## src/rtl/seq_adder.sv

```systemverilog
// seq_adder: multi-cycle ripple adder that sums two WIDTH-bit operands STEP
// bits per clock. One operand set is taken in IDLE, N = WIDTH/STEP edges are
// spent in RUN, and the result is held in DONE until the consumer takes it.
// flush aborts the current operation; rst_n is asynchronous and active-low.
module seq_adder #(
    parameter int WIDTH = 8,
    parameter int STEP  = 1
) (
    input  logic             clk,
    input  logic             rst_n,
    input  logic             in_valid,
    output logic             in_ready,
    input  logic [WIDTH-1:0] a,
    input  logic [WIDTH-1:0] b,
    input  logic             c_in,
    input  logic             flush,
    output logic             out_valid,
    input  logic             out_ready,
    output logic [WIDTH-1:0] sum,
    output logic             c_out,
    output logic             overflow
);

    localparam int N     = WIDTH / STEP;
    localparam int CNT_W = (N > 1) ? $clog2(N) : 1;
    localparam logic [CNT_W-1:0] CNT_LAST = CNT_W'(N - 1);

    // Reject operand widths that cannot be split into whole slices.
    generate
        if (WIDTH < 1 || STEP < 1 || (WIDTH % STEP) != 0) begin : g_bad_params
            $error("seq_adder: STEP must be >= 1 and divide WIDTH (>= 1) exactly");
        end
    endgenerate

    typedef enum logic [1:0] {
        IDLE = 2'd0,
        RUN  = 2'd1,
        DONE = 2'd2
    } state_t;

    state_t           state_reg;
    state_t           state_next;
    logic [WIDTH-1:0] a_reg;
    logic [WIDTH-1:0] b_reg;
    logic [WIDTH-1:0] sum_reg;
    logic             carry_reg;
    logic [CNT_W-1:0] cnt_reg;
    logic             c_out_reg;
    logic             overflow_reg;

    logic [STEP-1:0]  slice_a;
    logic [STEP-1:0]  slice_b;
    logic [STEP:0]    slice_full;
    logic [STEP-1:0]  slice_sum;
    logic             slice_carry;
    logic             msb_carry_in;
    logic             accept;
    logic             last_step;

    // An operand set is taken only in IDLE, and never while a flush is requested.
    assign accept    = (state_reg == IDLE) && in_valid && !flush;
    assign last_step = (cnt_reg == CNT_LAST);

    // Select the current slice of each operand and add it with the running carry.
    always_comb begin
        slice_a = '0;
        slice_b = '0;
        for (int i = 0; i < N; i++) begin
            if (cnt_reg == CNT_W'(i)) begin
                slice_a = a_reg[i*STEP +: STEP];
                slice_b = b_reg[i*STEP +: STEP];
            end
        end
        slice_full  = {1'b0, slice_a} + {1'b0, slice_b} + {{STEP{1'b0}}, carry_reg};
        slice_sum   = slice_full[STEP-1:0];
        slice_carry = slice_full[STEP];
        // Sum bit = a ^ b ^ carry_in, so the carry entering the top bit of the
        // slice falls out of the operand and sum bits without a second chain.
        msb_carry_in = slice_a[STEP-1] ^ slice_b[STEP-1] ^ slice_sum[STEP-1];
    end

    // State register.
    always_ff @(posedge clk or negedge rst_n) begin
        if (!rst_n) begin
            state_reg <= IDLE;
        end else begin
            state_reg <= state_next;
        end
    end

    // Next-state logic; flush outranks accept, stepping and out_ready.
    always_comb begin
        state_next = state_reg;
        case (state_reg)
            IDLE: begin
                if (accept) begin
                    state_next = RUN;
                end
            end
            RUN: begin
                if (flush) begin
                    state_next = IDLE;
                end else if (last_step) begin
                    state_next = DONE;
                end
            end
            DONE: begin
                if (flush || out_ready) begin
                    state_next = IDLE;
                end
            end
            default: state_next = IDLE;
        endcase
    end

    // Outputs are decoded from registered state or taken straight from registers.
    always_comb begin
        in_ready  = (state_reg == IDLE);
        out_valid = (state_reg == DONE);
        sum       = sum_reg;
        c_out     = c_out_reg;
        overflow  = overflow_reg;
    end

    // Datapath: capture operands on accept, accumulate one slice per RUN edge,
    // and hold the result untouched until the next accept or a flush.
    always_ff @(posedge clk or negedge rst_n) begin
        if (!rst_n) begin
            a_reg        <= '0;
            b_reg        <= '0;
            sum_reg      <= '0;
            carry_reg    <= 1'b0;
            cnt_reg      <= '0;
            c_out_reg    <= 1'b0;
            overflow_reg <= 1'b0;
        end else begin
            case (state_reg)
                IDLE: begin
                    if (accept) begin
                        a_reg        <= a;
                        b_reg        <= b;
                        carry_reg    <= c_in;
                        cnt_reg      <= '0;
                        sum_reg      <= '0;
                        c_out_reg    <= 1'b0;
                        overflow_reg <= 1'b0;
                    end
                end
                RUN: begin
                    if (flush) begin
                        sum_reg      <= '0;
                        c_out_reg    <= 1'b0;
                        overflow_reg <= 1'b0;
                    end else begin
                        for (int i = 0; i < N; i++) begin
                            if (cnt_reg == CNT_W'(i)) begin
                                sum_reg[i*STEP +: STEP] <= slice_sum;
                            end
                        end
                        carry_reg <= slice_carry;
                        if (last_step) begin
                            // Counter parks at N-1; only a new accept rewinds it.
                            c_out_reg    <= slice_carry;
                            overflow_reg <= slice_carry ^ msb_carry_in;
                        end else begin
                            cnt_reg <= cnt_reg + CNT_W'(1);
                        end
                    end
                end
                DONE: begin
                    if (flush) begin
                        sum_reg      <= '0;
                        c_out_reg    <= 1'b0;
                        overflow_reg <= 1'b0;
                    end
                end
                default: ;
            endcase
        end
    end

endmodule

```

## config.mk

```make
export PLATFORM = ihp-sg13g2
export DESIGN_NAME = seq_adder
export DESIGN_NICKNAME = d
export VERILOG_FILES = /design/src/rtl/seq_adder.sv
export SDC_FILE = /design/constraint.sdc
export NUM_CORES = 1
export LEC_CHECK = 0
export ABC_AREA = 1
export BUFFER_PORTS_ARGS = -buffer_cell sg13g2_buf_2
export CORE_UTILIZATION = 55
export CTS_BUF_LIST = sg13g2_buf_4 sg13g2_buf_8
export CTS_CLUSTER_DIAMETER = 150
export DETAILED_ROUTE_END_ITERATION = 8
export PLACE_DENSITY_LB_ADDON = 0.25
export SLEW_MARGIN = 30
export SYNTH_ARGS = -nofsm -noshare
export SYNTH_HDL_FRONTEND = slang
export SYNTH_SLANG_ARGS = --single-unit
```

## constraint.sdc

```tcl
create_clock -name clk -period 2.2 [get_ports clk]
set_clock_uncertainty 0.15 [all_clocks]
set_input_delay 0.22 -clock clk [delete_from_list [all_inputs] [get_ports clk]]
set_output_delay 0.22 -clock clk [all_outputs]
set_load 0.1 [all_outputs]
```

## ihp-sg13g2_excerpts/config.mk

```make
# From ihp-sg13g2/config.mk (excerpt)
# A value set with ?= is a default, which the design's own settings replace.
export DONT_USE_CELLS += \
sg13g2_lgcp_1 \
sg13g2_sighold \
sg13g2_slgcp_1 \
sg13g2_dfrbp_2
export IO_PLACER_V ?= Metal2
export IO_PLACER_H ?= Metal3
export CORE_MARGIN ?= 17.5
export PLACE_DENSITY ?= 0.65
export MIN_ROUTING_LAYER    ?= Metal2
export MAX_ROUTING_LAYER    ?= Metal5
```

## ihp-sg13g2_excerpts/tech.lef

```lef
# From ihp-sg13g2/lef/sg13g2_tech.lef (excerpt)
LAYER Metal2
  TYPE ROUTING ;
  DIRECTION VERTICAL ;
  PITCH 0.48 ;
  WIDTH 0.20 ;
END Metal2
LAYER Metal3
  TYPE ROUTING ;
  DIRECTION HORIZONTAL ;
  PITCH 0.42 ;
  WIDTH 0.20 ;
END Metal3
LAYER Metal4
  TYPE ROUTING ;
  DIRECTION VERTICAL ;
  PITCH 0.48 ;
  WIDTH 0.20 ;
END Metal4
LAYER Metal5
  TYPE ROUTING ;
  DIRECTION HORIZONTAL ;
  PITCH 0.42 ;
  WIDTH 0.20 ;
END Metal5
# From ihp-sg13g2/lef/sg13g2_stdcell.lef (excerpt)
SITE CoreSite
  CLASS CORE ;
  SIZE 0.48 BY 3.78 ;
END CoreSite
```

## ihp-sg13g2_excerpts/setRC.tcl

```tcl
# From ihp-sg13g2/setRC.tcl (excerpt)
# kohm/um and pF/um, for estimates until the routed wires are extracted.
set_layer_rc -layer Metal2 -resistance 2.53519E-03 -capacitance 1.69121E-04
set_layer_rc -layer Metal3 -resistance 1.54329E-03 -capacitance 1.82832E-04
set_layer_rc -layer Metal4 -resistance 6.31424E-04 -capacitance 1.66454E-04
set_layer_rc -layer Metal5 -resistance 6.84051E-04 -capacitance 8.57431E-05
set_wire_rc -signal -resistance 2.07259E-03 -capacitance 1.73072E-04
set_wire_rc -clock -resistance 2.48603E-03 -capacitance 1.44812E-04
```

## ihp-sg13g2_excerpts/cells.lib

```liberty
/* Parts of the Liberty data used for synthesis and timing (excerpt, values as in the source).
   Cells: for some kinds of gate, the type with the most instances after synthesis of run 1. Some
   cells of the worst setup path after synthesis of run 1 are included. Delay tables are given for
   some arcs of that path, cut to the rows and columns near its slews and loads. Of an arc's
   conditions, only those that set its delay on the path are kept. Further tables are examples, with
   their first few index points only. Other cells, attributes and tables are omitted. */
/* ihp-sg13g2/lib/sg13g2_stdcell_typ_1p20V_25C.lib */
library (sg13g2_stdcell_typ_1p20V_25C) {
  delay_model : table_lookup;
  capacitive_load_unit (1,pf);
  leakage_power_unit : "1pW";
  time_unit : "1ns";
  voltage_unit : "1V";
  input_threshold_pct_fall : 50;
  input_threshold_pct_rise : 50;
  nom_temperature : 25;
  nom_voltage : 1.2;
  output_threshold_pct_fall : 50;
  output_threshold_pct_rise : 50;
  slew_lower_threshold_pct_fall : 20;
  slew_lower_threshold_pct_rise : 20;
  slew_upper_threshold_pct_fall : 80;
  slew_upper_threshold_pct_rise : 80;
  operating_conditions (sg13g2_stdcell_typ_1p20V_25C) {
    process : 1;
    temperature : 25;
    voltage : 1.2;
  }
  lu_table_template (TIMING_DELAY_7x7ds1) {
    variable_1 : input_net_transition;
    variable_2 : total_output_net_capacitance;
  }
  power_lut_template (passive_POWER_7x1ds1) {
    variable_1 : input_transition_time;
  }
  cell (sg13g2_a21oi_1) {
    area : 9.072;
    cell_leakage_power : 114.477;
    pin (Y) {
      direction : "output";
      function : "!((A1*A2)+B1)";
    }
    pin (A1) {
      direction : "input";
      capacitance : 0.00301392;
    }
    pin (A2) {
      direction : "input";
      capacitance : 0.00304949;
    }
    pin (B1) {
      direction : "input";
      capacitance : 0.00287829;
    }
  }
  cell (sg13g2_a22oi_1) {
    area : 10.8486;
    pin (Y) {
      direction : "output";
      function : "!((A1*A2)+(B1*B2))";
      timing () {
        related_pin : "B1";
        timing_sense : negative_unate;
        timing_type : combinational;
        when : "(A1 * !A2)";
        cell_rise (TIMING_DELAY_7x7ds1) {
          index_1 ("0.0966, 0.174, 0.3294");
          index_2 ("0.001, 0.0234, 0.039");
          values ( \
            "0.0875936, 0.225227, 0.315707", \
            "0.108453, 0.259634, 0.350844", \
            "0.1374, 0.321113, 0.41991" \
          );
        }
      }
    }
    pin (A1) {
      direction : "input";
      capacitance : 0.00310361;
    }
    pin (A2) {
      direction : "input";
      capacitance : 0.00309569;
    }
    pin (B1) {
      direction : "input";
      capacitance : 0.00303787;
    }
    pin (B2) {
      direction : "input";
      capacitance : 0.00301539;
    }
  }
  cell (sg13g2_buf_1) {
    area : 7.2576;
    pin (X) {
      direction : "output";
      function : "A";
      timing () {
        related_pin : "A";
        timing_sense : positive_unate;
        timing_type : combinational;
        cell_fall (TIMING_DELAY_7x7ds1) {
          index_1 ("0.0186, 0.0966, 0.174");
          index_2 ("0.039, 0.0648");
          values ( \
            "0.142774, 0.200168", \
            "0.177085, 0.234525", \
            "0.198522, 0.256115" \
          );
        }
      }
    }
    pin (A) {
      direction : "input";
      capacitance : 0.00226339;
    }
  }
  cell (sg13g2_dfrbpq_1) {
    area : 48.9888;
    cell_leakage_power : 510.516;
    pin (Q) {
      direction : "output";
      function : "IQ";
      timing () {
        related_pin : "CLK";
        timing_sense : non_unate;
        timing_type : rising_edge;
        cell_fall (TIMING_DELAY_7x7ds1) {
          index_1 ("0.0186, 0.0966, 0.174");
          index_2 ("0.001, 0.0234");
          values ( \
            "0.154285, 0.209118", \
            "0.191894, 0.246853", \
            "0.217177, 0.272107" \
          );
        }
      }
    }
    pin (CLK) {
      direction : "input";
      capacitance : 0.00276968;
      internal_power () {
        rise_power (passive_POWER_7x1ds1) {
          index_1 ("0.0186, 0.0966");
          values ( \
            "0.0110468, 0.0106605" \
          );
        }
      }
    }
    pin (D) {
      direction : "input";
      capacitance : 0.00141962;
    }
    pin (RESET_B) {
      direction : "input";
      capacitance : 0.00508666;
    }
    ff (IQ,IQN) {
      clear : "RESET_B'";
      clocked_on : "CLK";
      next_state : "D";
    }
  }
  cell (sg13g2_inv_1) {
    area : 5.4432;
    cell_leakage_power : 63.0032;
    pin (Y) {
      direction : "output";
      function : "!(A)";
    }
    pin (A) {
      direction : "input";
      capacitance : 0.00286745;
    }
  }
  cell (sg13g2_mux2_1) {
    area : 18.144;
    cell_leakage_power : 246.339;
    pin (X) {
      direction : "output";
      function : "(!S*A0)+(S*A1)";
    }
    pin (A0) {
      direction : "input";
      capacitance : 0.00278055;
    }
    pin (A1) {
      direction : "input";
      capacitance : 0.00288461;
    }
    pin (S) {
      direction : "input";
      capacitance : 0.00505031;
    }
  }
  cell (sg13g2_nand2_1) {
    area : 7.2576;
    cell_leakage_power : 81.2456;
    pin (Y) {
      direction : "output";
      function : "!(A*B)";
      timing () {
        related_pin : "A";
        timing_sense : negative_unate;
        timing_type : combinational;
        cell_rise (TIMING_DELAY_7x7ds1) {
          index_1 ("0.0186, 0.0966");
          index_2 ("0.001, 0.0234");
          values ( \
            "0.022718, 0.0868603", \
            "0.0437056, 0.129513" \
          );
        }
      }
      timing () {
        related_pin : "B";
        timing_sense : negative_unate;
        timing_type : combinational;
        cell_fall (TIMING_DELAY_7x7ds1) {
          index_1 ("0.0186, 0.0966, 0.174, 0.3294, 0.6408, 1.263");
          index_2 ("0.001, 0.0234, 0.039");
          values ( \
            "0.0350609, 0.128175, 0.191859", \
            "0.0596944, 0.16506, 0.229528", \
            "0.0739712, 0.196359, 0.264002", \
            "0.0923331, 0.247586, 0.323694", \
            "0.116725, 0.327295, 0.421046", \
            "0.151386, 0.445147, 0.56843" \
          );
        }
      }
    }
    pin (A) {
      direction : "input";
      capacitance : 0.00288593;
    }
    pin (B) {
      direction : "input";
      capacitance : 0.00297812;
    }
  }
  cell (sg13g2_nor2_1) {
    area : 7.2576;
    pin (Y) {
      direction : "output";
      function : "!(A+B)";
      timing () {
        related_pin : "A";
        timing_sense : negative_unate;
        timing_type : combinational;
        cell_rise (TIMING_DELAY_7x7ds1) {
          index_1 ("0.0186, 0.0966");
          index_2 ("0.0648, 0.108, 0.18, 0.3");
          values ( \
            "0.410879, 0.65908, 1.07259, 1.76256", \
            "0.442904, 0.691418, 1.10509, 1.79543" \
          );
        }
      }
    }
    pin (A) {
      direction : "input";
      capacitance : 0.00304068;
    }
    pin (B) {
      direction : "input";
      capacitance : 0.00291906;
    }
  }
}
```

# Yosys cells after proc, flatten, opt, wreduce, memory -nomap -nowiden
# Cells that the tools add are included.
[word_totals]
reg_bits = 32
inputBits = 22
word_cells = 111
[op_classes]
n_addsub = 3
n_eq_ne = 22
muxes = 48
bitwise = 3
reduce_logical = 20
[ops]
columns = ["op", "count"]
rows = [
  ["$reduce_and 4->1", 9],
  ["$mux 1", 32],
  ["$mux 8", 3],
  ["$ne 3x3->1 const B", 8],
  ["$pmux 8 s3", 1],
  ["$eq 3x3->1 const B", 4],
  ["$mux 3", 3],
  ["$mux 2", 4],
  ["$eq 3x2->1 const B", 2],
  ["$ne 2x2->1 const B", 3],
  ["$pmux 1 s3", 2],
  ["$pmux 2 s3", 1],
  ["$pmux 3 s2", 1],
  ["$reduce_and 3->1", 2],
  ["$ne 2x1->1 const B", 2],
  ["$add 3x1->3 const B", 1],
  ["$eq 3x1->1 const B", 1],
  ["$logic_not 3->1", 1],
  ["$reduce_bool 3->1", 1],
  ["$xor 1x1->1", 3],
  ["$add 1x1->2", 1],
  ["$add 2x1->2", 1],
  ["$eq 2x1->1 const B", 1],
  ["$eq 2x2->1 const B", 1],
  ["7 further kinds", 8],
]

# Longest topological paths before layout
# Gate-level depths: netlist of run 1.
[depth]
word_depth = 16
depth_mapped = 12
depth_no_buf = 12

# Least setup slack after synthesis of run 1
# Ideal clock, no wire load.
[synth_path]
path_type = "reg2reg"
from = "reg state_reg[0]"
to = "reg carry_reg"
setup_ps = 119
arrival_time_ps = 1512
setup_slack_ps = 419
path_stages_with_launch = 7
n_path_buf = 1
period_less_slack_ps = 1781
cell_sequence = "dfrbpq_1 nor2_1 nand2_1 buf_1 a22oi_1 nand2_1 nand2_1"
[synth_via]
elab_chain_len = 5
word_cells_on_any_way = 9
classes_between = "eq/ne: 3; mux: 1; reduce/logical: 5"
[synth_rtl]
columns = ["element", "line", "source"]
rows = [
  ["start, declared", "41", "state_t state_reg;"],
  ["start signal, assigned", "87", "state_reg <= state_next;"],
  ["$logic_not 2->1 *", "n/a", ""],
  ["named net in_ready", "12", "output logic in_ready,"],
  ["$logic_and 1x1->1 (2 in series)", "61", "assign accept = (state_reg == IDLE) && in_valid && !flush;"],
  ["$ne 2x1->1 (no line)", "n/a", ""],
  ["$reduce_and 3->1 (no line)", "n/a", ""],
  ["end signal, assigned", "142", "carry_reg <= c_in;"],
  ["end signal, assigned", "160", "carry_reg <= slice_carry;"],
  ["end, declared", "46", "logic carry_reg;"],
]
# Mark *: on every way through the listed nets, which the timed path passes. The rest lies on a longest branch.
# A chain may end at the register's enable or synchronous reset.

# Worst setup path after layout of run 1
[layout_path]
from = "reg cnt_reg[2]"
to = "reg sum_reg[7] (netlist: sum[7])"
[layout_via]
elab_chain_len = 14
word_cells_on_any_way = 31
classes_between = "add/sub: 2; eq/ne: 8; mux: 19; reduce/logical: 2"
[layout_rtl]
columns = ["element", "line", "source"]
rows = [
  ["start, declared", "47", "logic [CNT_W-1:0] cnt_reg;"],
  ["start signal, assigned", "166", "cnt_reg <= cnt_reg + CNT_W'(1);"],
  ["$logic_not 3->1", "69", "if (cnt_reg == CNT_W'(i)) begin"],
  ["$mux 1 (8 in series)", "69", ""],
  ["$add 1x1->2", "74", "slice_full = {1'b0, slice_a} + {1'b0, slice_b} + {{STEP{1'b0}}, carry_reg};"],
  ["$add 2x1->2", "74", ""],
  ["$mux 1", "156", "if (cnt_reg == CNT_W'(i)) begin"],
  ["$mux 8", "150", "if (flush) begin"],
  ["$pmux 8 s3", "137", "case (state_reg)"],
  ["end signal, assigned by index", "157", "sum_reg[i*STEP +: STEP] <= slice_sum;"],
  ["end, declared", "45", "logic [WIDTH-1:0] sum_reg;"],
]
# Several ways; a longest one is shown, not always the timed one. The select of a mux whose other input is x is not followed.

# Use of the excerpt's cells after synthesis of run 1
[synth_cell_usage]
columns = ["cell", "count", "area_um2"]
rows = [
  ["dfrbpq_1", 32, 1567.6],
  ["nand2_1", 32, 232.2],
  ["inv_1", 15, 81.6],
  ["mux2_1", 14, 254.0],
  ["a21oi_1", 12, 108.9],
  ["nor2_1", 8, 58.1],
  ["a22oi_1", 2, 21.7],
  ["buf_1", 2, 14.5],
  ["other types (16)", 66, 667.7],
  ["all cells", 183, 3006.4],
]

# Worst setup path after synthesis of run 1, arc by arc
# Ideal clock, no wire load.
[synth_path_start]
path_type = "reg2reg"
launch_clock_arrival_ns = 0.0000
[synth_path_arcs]
columns = ["cell", "pins", "edge_in_out", "in_slew_ns", "load_pF", "arc_delay_ns", "t_out_ns"]
rows = [
  ["dfrbpq_1", "CLK->Q", "rise->fall", 0.0000, 0.0147, 0.1789, 0.1789],
  ["nor2_1", "A->Y", "fall->rise", 0.0539, 0.1085, 0.6764, 0.8553],
  ["nand2_1", "B->Y", "rise->fall", 0.8903, 0.0099, 0.2280, 1.0833],
  ["buf_1", "A->X", "fall->fall", 0.1723, 0.0479, 0.2180, 1.3013],
  ["a22oi_1", "B1->Y", "fall->rise", 0.1542, 0.0031, 0.1169, 1.4182],
  ["nand2_1", "B->Y", "rise->fall", 0.0872, 0.0028, 0.0653, 1.4835],
  ["nand2_1", "A->Y", "fall->rise", 0.0364, 0.0014, 0.0288, 1.5123],
]
[synth_capture]
arrival_time_ns = 1.5123
t_required_ns = 1.9312
setup_slack_ns = 0.4189

==> metrics.yaml, run 1 <==
status: "finished clean"
arrival_ns: 1.45
rr_startpoint: "cnt_reg[2]"
setup_viol: 0
rsz0062_at_grt: "false"
pwr-share-clk_pct: 13.7
drt_iter0_markers: 54
synth_nets: 205
ys_ff_latch: 32
reg2reg_depth: 8
antenna_found_initial: 0
fmax_mhz: 662.3
place_congestion: 0.5178
p_switching_mw: 0.6491
grt_pass1_vias: 1364
worst-setup-path-type: "flip-flop to flip-flop"
max_slew_margin_pct: 89.45
area_delta_synth_final_pct: 14.48
power_density_mw_per_mm2: 585.8
worst_slack_ns: 0.6900
dieArea_mm2: 0.01187
fin_nets: 253
synth_top_cell_area_share_pct: 52.14
fin_setup_tns_ns: 0
placementRows: 19
combPwrFrac_pct: 32.5
dr_total_vias: 1322
r2r-end: "sum[7]"
total_leakage_power_nw: 133.2
switching_share_pct: 32.19
syn_avg_cell_area_um2: 16.43
htreeDepth: 3
fill_cells: 270
drv_fanout: 0
critPathLaunchType: "flip-flop"
ys_types: 24
layout.area.seq_mm2: 0.001568
wl_metal3_um: 2266
fin_crit_ns: 1.510
critPathBufInv: 1
cp-end-kind: "flip-flop"
via_per_inst: 5.773
cts.path.max_buffers: 2
drtAntennaViolNets: 0
clk_pin_slew_worst_paths_ns: 0.04
cts_resized: 0
wl_per_cell_um: 22.42
drv_slew: 0
yosys.area.top_type: "dfrbpq_1"
synthTopCellsByArea: "dfrbpq_1 52%, mux2_1 8.4%, nand2_1 7.7%"
clk_latency_ns: 0.21
first_pass_iters: 4
seq_power_share_pct: 53.8
fin_util_pct: 65.26
port_buffers: 33
grtUsageTotal_pct: 6.528
worstSetupStartpoint: "cnt_reg[2]"
drt-metal2-wl_um: 2700
die_h_um: 108.9
worstPathRequired_ns: 2.14
hold_path.class: "input port to flip-flop"
cts_setup_buffers: 0
instances_no_fill: 229
critPathTopFamily: "simple AND/OR/NAND/NOR gates"
crit_path_max_fanout: 8
drt-total-wl_um: 5134
hold_path.startpoint: "b[0]"
die_w_um: 108.9
cts-root-buf: "buf_4"
tap_cells: 0
dp.cells: 220
totalPowerFinal_mw: 2.016
cts_tree: "done"
syn_inst: 183
p_int_mw: 1.367
synthTopCellsByCount: "32 x dfrbpq_1, 32 x nand2_1, 18 x nand3_1"
dp_worst_setup_slack_ns: 0.7228
route.metal4.wl_um: 168
tightest_slew_ns: 0.2646
cts_buffers: 9
multi_input_area_mm2: 0.001268
r2r_slack_ns: 0.69
synth-seq-area-share_pct: 52.14
min_to: "b_reg[0]"
antennaDiodeCount: 0
grt_pass1_wl_um: 8575
hold_path_depth: 3
ir_worst_vdd_mv: 4.778
netlist_area_mm2: 0.003006
maxCapViolations: 0
start_util_pct: 57.00
cts.sinks: 32
grt_remaining_overflow: 0
dp.final_hpwl_um: 4231
layout-drive-gt1-share_pct: 27.51
grt_max_degree: 9
hold_buffers: 0
ys.flop_type: "dfrbpq_1"
core_area_mm2: 0.005274
crit_path_top_delay_cell: "nand3_1"
io_pins: 34
hold_violations: 0
cpPeakStageDelay_ns: 0.25
drc_errors: 0
yosys_warnings: 1
period_share_pct: 68.63
crit_path_cell_trace: "buf_1 > nand2_1 > o21ai_1 > nand2b_1 > nand2b_1 > nand3_1 > nand3_1 > nand2_1"
## worst reg2reg max path, stage by stage (launching register included)
cell	delay [ns]
dfrbpq_1	0.23
buf_1	0.15
nand2_1	0.13
o21ai_1	0.12
nand2b_1	0.10
nand2b_1	0.10
nand3_1	0.25
nand3_1	0.10
nand2_1	0.06
## power groups by stage
| stage | clock network [mW] | logic [mW] | registers, mW |
|---|---|---|---|
| 2_1_floorplan | 0 | 0.375 | 1.24 |
| 5_1_grt | 0.308 | 0.715 | 1.10 |
| 6_report | 0.276 | 0.655 | 1.08 |
| 4_1_cts | 0.283 | 0.657 | 1.09 |
| 3_3_place_gp | 0 | 0.644 | 1.09 |
| 3_5_place_dp | 0 | 0.657 | 1.10 |
## cell families (layout without fill, tap and decap cells)
group,after synthesis,in the layout,share of synthesized area (%)
and+or+nand+nor,93,93,27.10
muxes,14,14,8.449
AOI/OAI and AO/OA,21,21,6.636
buffers and inverters,23,69,5.673
DFF,32,32,52.14
## placed cells by master (no fill, tap or decap)
cell type  count
a21oi_1       12
a21oi_2        1
a22oi_1        2
buf_1          8
buf_2         33
buf_4          9
dfrbpq_1      32
inv_1         15
inv_2          2
inv_4          2
mux2_1        14
nand2_1       32
nand2_2        6
nand2b_1       9
nand3_1       18
nand3b_1       1
nand4_1        1
nor2_1         8
nor2_2         8
nor2b_1        7
nor2b_2        1
nor3_2         1
nor4_1         1
o21ai_1        6
## how the worst max path moves through the flow
stage	slack [ns]	depth (start not counted)	to
6_report	0.69	8	sum[7]
5_1_grt	0.54	9	sum[5]
4_1_cts	0.71	10	sum[7]
3_5_place_dp	0.72	8	sum[7]
3_3_place_gp	0.74	10	sum[3]
2_1_floorplan	0.42	6	carry_reg
## cell type report
type                            count  area share, %
Clock buffer                        9          3.795
Multi-Input combinational cell    128          36.85
Sequential cell                    32          45.55
Inverter                           19          3.426
Timing Repair Buffer               41          10.38
## metrics by stage
step	cell area, µm²	hold WS [ns]
after floorplan	3006	0.1212
after global placement	3311	0.1269
after detailed placement	3311	0.1368
after CTS	3442	0.02795
after global routing	3442	0.02446
final	3442	0.03424
## metal layers
layer | global-route usage (%) | share of wire [%] | vias to the layer above
Metal5 | 0 | 0 | -
Metal4 | 0.1617 | 3.3 | 0
Metal3 | 9.804 | 44 | 29
Metal2 | 17.18 | 53 | 576
Metal1 | - | - | 717
(Power assumes the default switching activity.)
==> run 2: changes to the inputs <==
- CORE_UTILIZATION: 55 -> 51
- clock period: 2.2 -> 1.25 ns (I/O delays scaled with it)
==> metrics.yaml, run 2 (synthesis gave the netlist of run 1 again) <==
start_util_pct: 54.85  # was 57.00%
area_delta_synth_final_pct: 39.83  # was 14.48%
setup_viol: 11  # was 0
layout_commonest_cell: "buf_1"  # was buf_2
hold_path.class: "input port to flip-flop"  # unchanged
totalPowerFinal_mw: 3.937  # was 2.016 mW
p_int_mw: 2.656  # was 1.367 mW
tightest_slew_ns: 0.2289  # was 0.2646 ns
antenna_found_initial: 0  # unchanged
period_share_pct: 109.3  # was 68.63%
arrival_ns: 1.31  # was 1.45 ns
drv_slew: 0  # unchanged
cts_tree: "done"  # unchanged
fmax_mhz: 732.3  # was 662.3 MHz
dp_worst_setup_slack_ns: -0.2442  # was 0.7228 ns
core_area_mm2: 0.005481  # was 0.005274 mm²
cts.sinks: 32  # unchanged
grt_pass1_wl_um: 9885  # was 8575 µm
seq_power_share_pct: 48.8  # was 53.8%
maxCapViolations: 0  # unchanged
first_pass_iters: 4  # unchanged
antennaDiodeCount: 0  # unchanged
drtAntennaViolNets: 0  # unchanged
htreeDepth: 3  # unchanged
drt_iter0_markers: 109  # was 54
power_density_mw_per_mm2: 936.4  # was 585.8 mW/mm²
place_congestion: 0.4861  # was 0.5178
total_leakage_power_nw: 113.5  # was 133.2 nW
tap_cells: 0  # unchanged
drt-total-wl_um: 6017  # was 5134 µm
mostFrequentLayoutCells: "44 x buf_1, 34 x buf_2, 27 x dfrbpq_1, 25 x nand2_1, 19 x dlygate4sd3_1"  # was 33 x buf_2, 32 x nand2_1, 32 x dfrbpq_1, 18 x nand3_1, 15 x inv_1
drc_errors: 0  # unchanged
fin_util_pct: 76.70  # was 65.26%
grt_max_degree: 9  # unchanged
io_pins: 34  # unchanged
layout-drive-gt1-share_pct: 31.42  # was 27.51%
hold_violations: 0  # unchanged
worst-setup-path-type: "flip-flop to flip-flop"  # unchanged
combPwrFrac_pct: 37.9  # was 32.5%
port_buffers: 33  # unchanged
dr_total_vias: 1591  # was 1,322
grt_pass1_vias: 1575  # was 1,364
violations: "negative setup slack"
wl_per_cell_um: 20.33  # was 22.42 µm
cts-root-buf: "buf_4"  # unchanged
worstPathRequired_ns: 1.20  # was 2.14 ns
drv_fanout: 0  # unchanged
max_slew_margin_pct: 90.87  # was 89.45%
cts_buffers: 9  # unchanged
die_h_um: 111.8  # was 108.9 µm
rsz0062_at_grt: "true"  # was false
grt_remaining_overflow: 0  # unchanged
die_w_um: 111.8  # was 108.9 µm
via_per_inst: 5.375  # was 5.773
r2r_slack_ns: -0.12  # was 0.69 ns
clk_pin_slew_worst_paths_ns: 0.04  # about the same
pwr-share-clk_pct: 13.3  # was 13.7%
grtUsageTotal_pct: 7.270  # was 6.528%
cts.path.max_buffers: 2  # unchanged
fin_crit_ns: 1.366  # was 1.510 ns
p_switching_mw: 1.281  # was 0.6491 mW
cp-end-kind: "flip-flop"  # unchanged
dieArea_mm2: 0.01249  # was 0.01187 mm²
status: "finished, violations left"  # was finished clean
dp.final_hpwl_um: 4310  # was 4231 µm
clk_latency_ns: 0.22  # was 0.21 ns
fin_nets: 313  # was 253
critPathLaunchType: "flip-flop"  # unchanged
worst_slack_ns: -0.1156  # was 0.6900 ns
ir_worst_vdd_mv: 15.73  # was 4.778 mV
crit_path_max_fanout: 8  # unchanged
placementRows: 19  # unchanged
switching_share_pct: 32.54  # was 32.19%
## run 2: critical path: stages, from the launching register on
cell and delay (ns):
dfrbpq_2 0.22, buf_1 0.10, nor2_2 0.06, nand3_1 0.04, nand2_1 0.06, nor2_2 0.11, nand3_1 0.17, nand3_1 0.08
buf_4 0.12, nand3_1 0.08, nand2_1 0.05
## run 2: worst paths after layout
kind                       startpoint   endpoint  cells past startpoint
setup / recovery           cnt_reg[0]     sum[4]                     10
hold / removal                   c_in  carry_reg                      5
setup reg to reg           cnt_reg[0]     sum[4]                     10
hold reg to reg                 c_out      c_out                      2
max in group asynchronous       rst_n   a_reg[2]                      3
min in group asynchronous       rst_n     sum[1]                      2
## run 2: metrics by stage
step / std cells / instance area (µm²) / TNS [ns] / hold slack [ns]
5_1_grt: 296 / 4204 / -2.144 / 0.05192
3_5_place_dp: 244 / 3525 / -2.164 / 0.1300
2_1_floorplan: 183 / 3039 / -0.6118 / 0.07201
6_report: 296 / 4204 / -1.144 / 0.03776
3_3_place_gp: 244 / 3525 / -1.086 / 0.1268
4_1_cts: 292 / 4150 / -0.4686 / 0.01975
## run 2: cell type report
cell class	count	area [µm²]
fill	233	1277
multi-input combinational	128	1326
timing repair buffer	101	1005
sequential	32	1577
inverter	19	127.0
clock inverter	7	38.10
clock buffer	9	130.6
## run 2: layer usage
layer / routed length (µm) / vias up / global-route usage [%] / part of all wire (%)
Metal4: 270 / 0 / 0 / 4.5
Metal1: - / 850 / - / -
Metal2: 3360 / 690 / 19.81 / 56
Metal5: 0 / - / 0 / 0
Metal3: 2386 / 51 / 10.45 / 40
## run 2: power groups by stage
stage	clock [mW]	sequential (mW)	combinational [mW]
finish	0.524	1.92	1.49
detailed placement	0	1.93	1.27
CTS	0.536	1.92	1.42
floorplan	0	2.19	0.672
global route	0.588	1.95	1.62
global placement	0	1.92	1.25
## run 2: timing repair
item,CTS,global route
setup endpoints to repair,11,13
pin swaps,14,22
setup buffers,14,5
gates cloned,0,0
hold endpoints to repair,18,0
hold buffers,19,0
gates resized for setup,11,7
==> run 3: changes to the inputs <==
--- a/config.mk
+++ b/config.mk
@@ -12,4 +12,5 @@
 export CTS_CLUSTER_DIAMETER = 150
 export DETAILED_ROUTE_END_ITERATION = 8
+export GPL_ROUTABILITY_DRIVEN = 0
 export PLACE_DENSITY_LB_ADDON = 0.25
 export SLEW_MARGIN = 30
--- a/constraint.sdc
+++ b/constraint.sdc
@@ -3,3 +3,3 @@
 set_input_delay 0.125 -clock clk [delete_from_list [all_inputs] [get_ports clk]]
 set_output_delay 0.125 -clock clk [all_outputs]
-set_load 0.1 [all_outputs]
+set_load 0.01 [all_outputs]
==> metrics.yaml, run 3 (synthesis gave the netlist of run 1 again) <==
fill_cells: 232  # was 233
total_leakage_power_nw: 114.0  # was 113.5 nW
rsz0062_at_grt: "true"  # unchanged
worstPathRequired_ns: 1.20  # about the same
dr_total_vias: 1604  # was 1,591
dieArea_mm2: 0.01249  # unchanged
tap_cells: 0  # unchanged
cts_buffers: 9  # unchanged
crit_path_max_fanout: 5  # was 8
critPathTopFamily: "simple AND/OR/NAND/NOR gates"  # unchanged
path_common_cell: "nor2b_2"  # was nand3_1
grt_remaining_overflow: 0  # unchanged
drc_errors: 0  # unchanged
cts-root-buf: "buf_4"  # unchanged
area_delta_synth_final_pct: 40.19  # was 39.83%
drt-total-wl_um: 6292  # was 6017 µm
worst_slack_ns: -0.1388  # was -0.1156 ns
via_per_inst: 5.493  # was 5.375
drv_slew: 0  # unchanged
grt_max_degree: 9  # unchanged
cts.path.max_buffers: 2  # unchanged
critPathBufInv: 2  # unchanged
wl_metal3_um: 2448  # was 2386 µm
grt_pass1_vias: 1558  # was 1,575
drt_iter0_markers: 99  # was 109
p_switching_mw: 0.9528  # was 1.281 mW
dp.final_hpwl_um: 4451  # was 4310 µm
cp-end-kind: "flip-flop"  # unchanged
fin_nets: 316  # was 313
power_density_mw_per_mm2: 855.8  # was 936.4 mW/mm²
route.metal4.wl_um: 446  # was 270 µm
start_util_pct: 54.85  # unchanged
pwr-share-clk_pct: 13.4  # was 13.3%
antenna_found_initial: 0  # unchanged
grt_pass1_wl_um: 9813  # was 9885 µm
arrival_ns: 1.34  # was 1.31 ns
antennaDiodeCount: 0  # unchanged
setup_viol: 11  # unchanged
clk_latency_ns: 0.22  # about the same
layout_commonest_cell: "buf_2"  # was buf_1
reg2reg_depth: 11  # was 10
first_pass_iters: 4  # unchanged
clk_pin_slew_worst_paths_ns: 0.04  # about the same
maxCapViolations: 0  # unchanged
port_buffers: 33  # unchanged
rr_startpoint: "cnt_reg[0]"  # unchanged
die_h_um: 111.8  # unchanged
fin_crit_ns: 1.389  # was 1.366 ns
combPwrFrac_pct: 33.3  # was 37.9%
worst-setup-path-type: "flip-flop to flip-flop"  # unchanged
grtUsageTotal_pct: 7.344  # was 7.270%
wl_per_cell_um: 21.55  # was 20.33 µm
cts.sinks: 32  # unchanged
hold_violations: 0  # unchanged
drv_fanout: 0  # unchanged
r2r-end: "sum[2]"  # was sum[4]
tightest_slew_ns: 0.2282  # was 0.2289 ns
fin_util_pct: 76.90  # was 76.70%
cpPeakStageDelay_ns: 0.22  # about the same
totalPowerFinal_mw: 3.607  # was 3.937 mW
violations: "negative setup slack"  # unchanged
layout-drive-gt1-share_pct: 32.53  # was 31.42%
hold_path.startpoint: "c_in"  # unchanged
io_pins: 34  # unchanged
switching_share_pct: 26.41  # was 32.54%
crit_path_cell_trace: "inv_4 > nor2_2 > nand2_2 > nor2b_1 > nor2_1 > nor2b_2 > nor2b_2 > a21oi_2 > buf_2 > nand3_1 > nand2_1"  # was buf_1 > nor2_2 > nand3_1 > nand2_1 > nor2_2 > nand3_1 > nand3_1 > buf_4 > nand3_1 > nand2_1
min_to: "carry_reg"  # unchanged
core_area_mm2: 0.005481  # unchanged
crit_path_top_delay_cell: "dfrbpq_2"  # unchanged
p_int_mw: 2.654  # was 2.656 mW
seq_power_share_pct: 53.3  # was 48.8%
r2r_slack_ns: -0.14  # was -0.12 ns
fmax_mhz: 720.1  # was 732.3 MHz
status: "finished, violations left"  # unchanged
mostFrequentLayoutCells: "40 x buf_2, 39 x buf_1, 28 x dfrbpq_1, 26 x nand2_1, 19 x dlygate4sd3_1"  # was 44 x buf_1, 34 x buf_2, 27 x dfrbpq_1, 25 x nand2_1, 19 x dlygate4sd3_1
max_slew_margin_pct: 90.90  # was 90.87%
critPathLaunchType: "flip-flop"  # unchanged
ir_worst_vdd_mv: 18.06  # was 15.73 mV
hold_path_depth: 5  # unchanged
period_share_pct: 111.1  # was 109.3%
hold_path.class: "input port to flip-flop"  # unchanged
htreeDepth: 3  # unchanged
drtAntennaViolNets: 0  # unchanged
placementRows: 19  # unchanged
drt-metal2-wl_um: 3398  # was 3360 µm
cts_tree: "done"  # unchanged
die_w_um: 111.8  # unchanged
-- run 3: through the flow --
| stage | instances | setup slack, ns | instance area (µm²) | setup TNS (ns) | hold slack, ns |
|---|---|---|---|---|---|
| 2_1_floorplan | 183 | 0.04738 | 3006 | 0 | 0.07201 |
| 3_3_place_gp | 249 | -0.1209 | 3547 | -1.082 | 0.1280 |
| 3_5_place_dp | 249 | -0.2881 | 3547 | -2.388 | 0.1298 |
| 4_1_cts | 282 | -0.08222 | 4055 | -0.6398 | 0.01195 |
| 5_1_grt | 292 | -0.2261 | 4215 | -2.178 | 0.01566 |
| 6_report | 292 | -0.1388 | 4215 | -1.233 | 0.02126 |
-- run 3: power groups by stage --
stage / Clock (mW) / Sequential, mW / Combinational, mW
after floorplan: 0 / 1.90 / 0.628
after global placement: 0 / 1.92 / 0.946
after detailed placement: 0 / 1.93 / 0.982
after CTS: 0.495 / 1.92 / 1.08
after global routing: 0.544 / 1.95 / 1.33
final: 0.484 / 1.92 / 1.20
-- run 3: worst min-delay path, cell delays in order --
cell     delay, ns
buf_2         0.06
inv_1         0.03
a22oi_1       0.06
nand2_1       0.04
nand2_1       0.04
-- run 3: how the worst max path moves through the flow --
stage / start / end / slack [ns] / cells past startpoint
floorplan: cnt_reg[0] / sum[0] / 0.05 / 10
global placement: cnt_reg[1] / sum[7] / -0.12 / 9
detailed placement: cnt_reg[0] / sum[4] / -0.29 / 9
CTS: cnt_reg[0] / sum[2] / -0.08 / 11
global route: cnt_reg[0] / sum[0] / -0.23 / 11
finish: cnt_reg[0] / sum[2] / -0.14 / 11
-- run 3: what timing repair did --
| action | in CTS | in global routing |
|---|---|---|
| hold buffers | 19 | 0 |
| setup buffers | 5 | 12 |
| endpoints found under the setup margin | 11 | 22 |
| hold endpoints to repair | 20 | 0 |
| gates resized for setup | 8 | 21 |
| pin swaps | 5 | 21 |
-- run 3: layout make-up --
cell class	instances	area, µm²	area share (%)
Timing Repair Buffer	104	1061	25.18
Sequential cell	32	1575	37.37
Multi-Input combinational cell	128	1325	31.42
Inverter	19	123.4	2.927
Clock buffer	9	130.6	3.099
-- run 3: layer usage --
layer	vias to the layer above	track usage (%)	share of wire [%]
Metal1	843	-	-
Metal2	691	20.46	54
Metal3	70	10.22	39
Metal4	0	0	7.1
Metal5	-	0	0
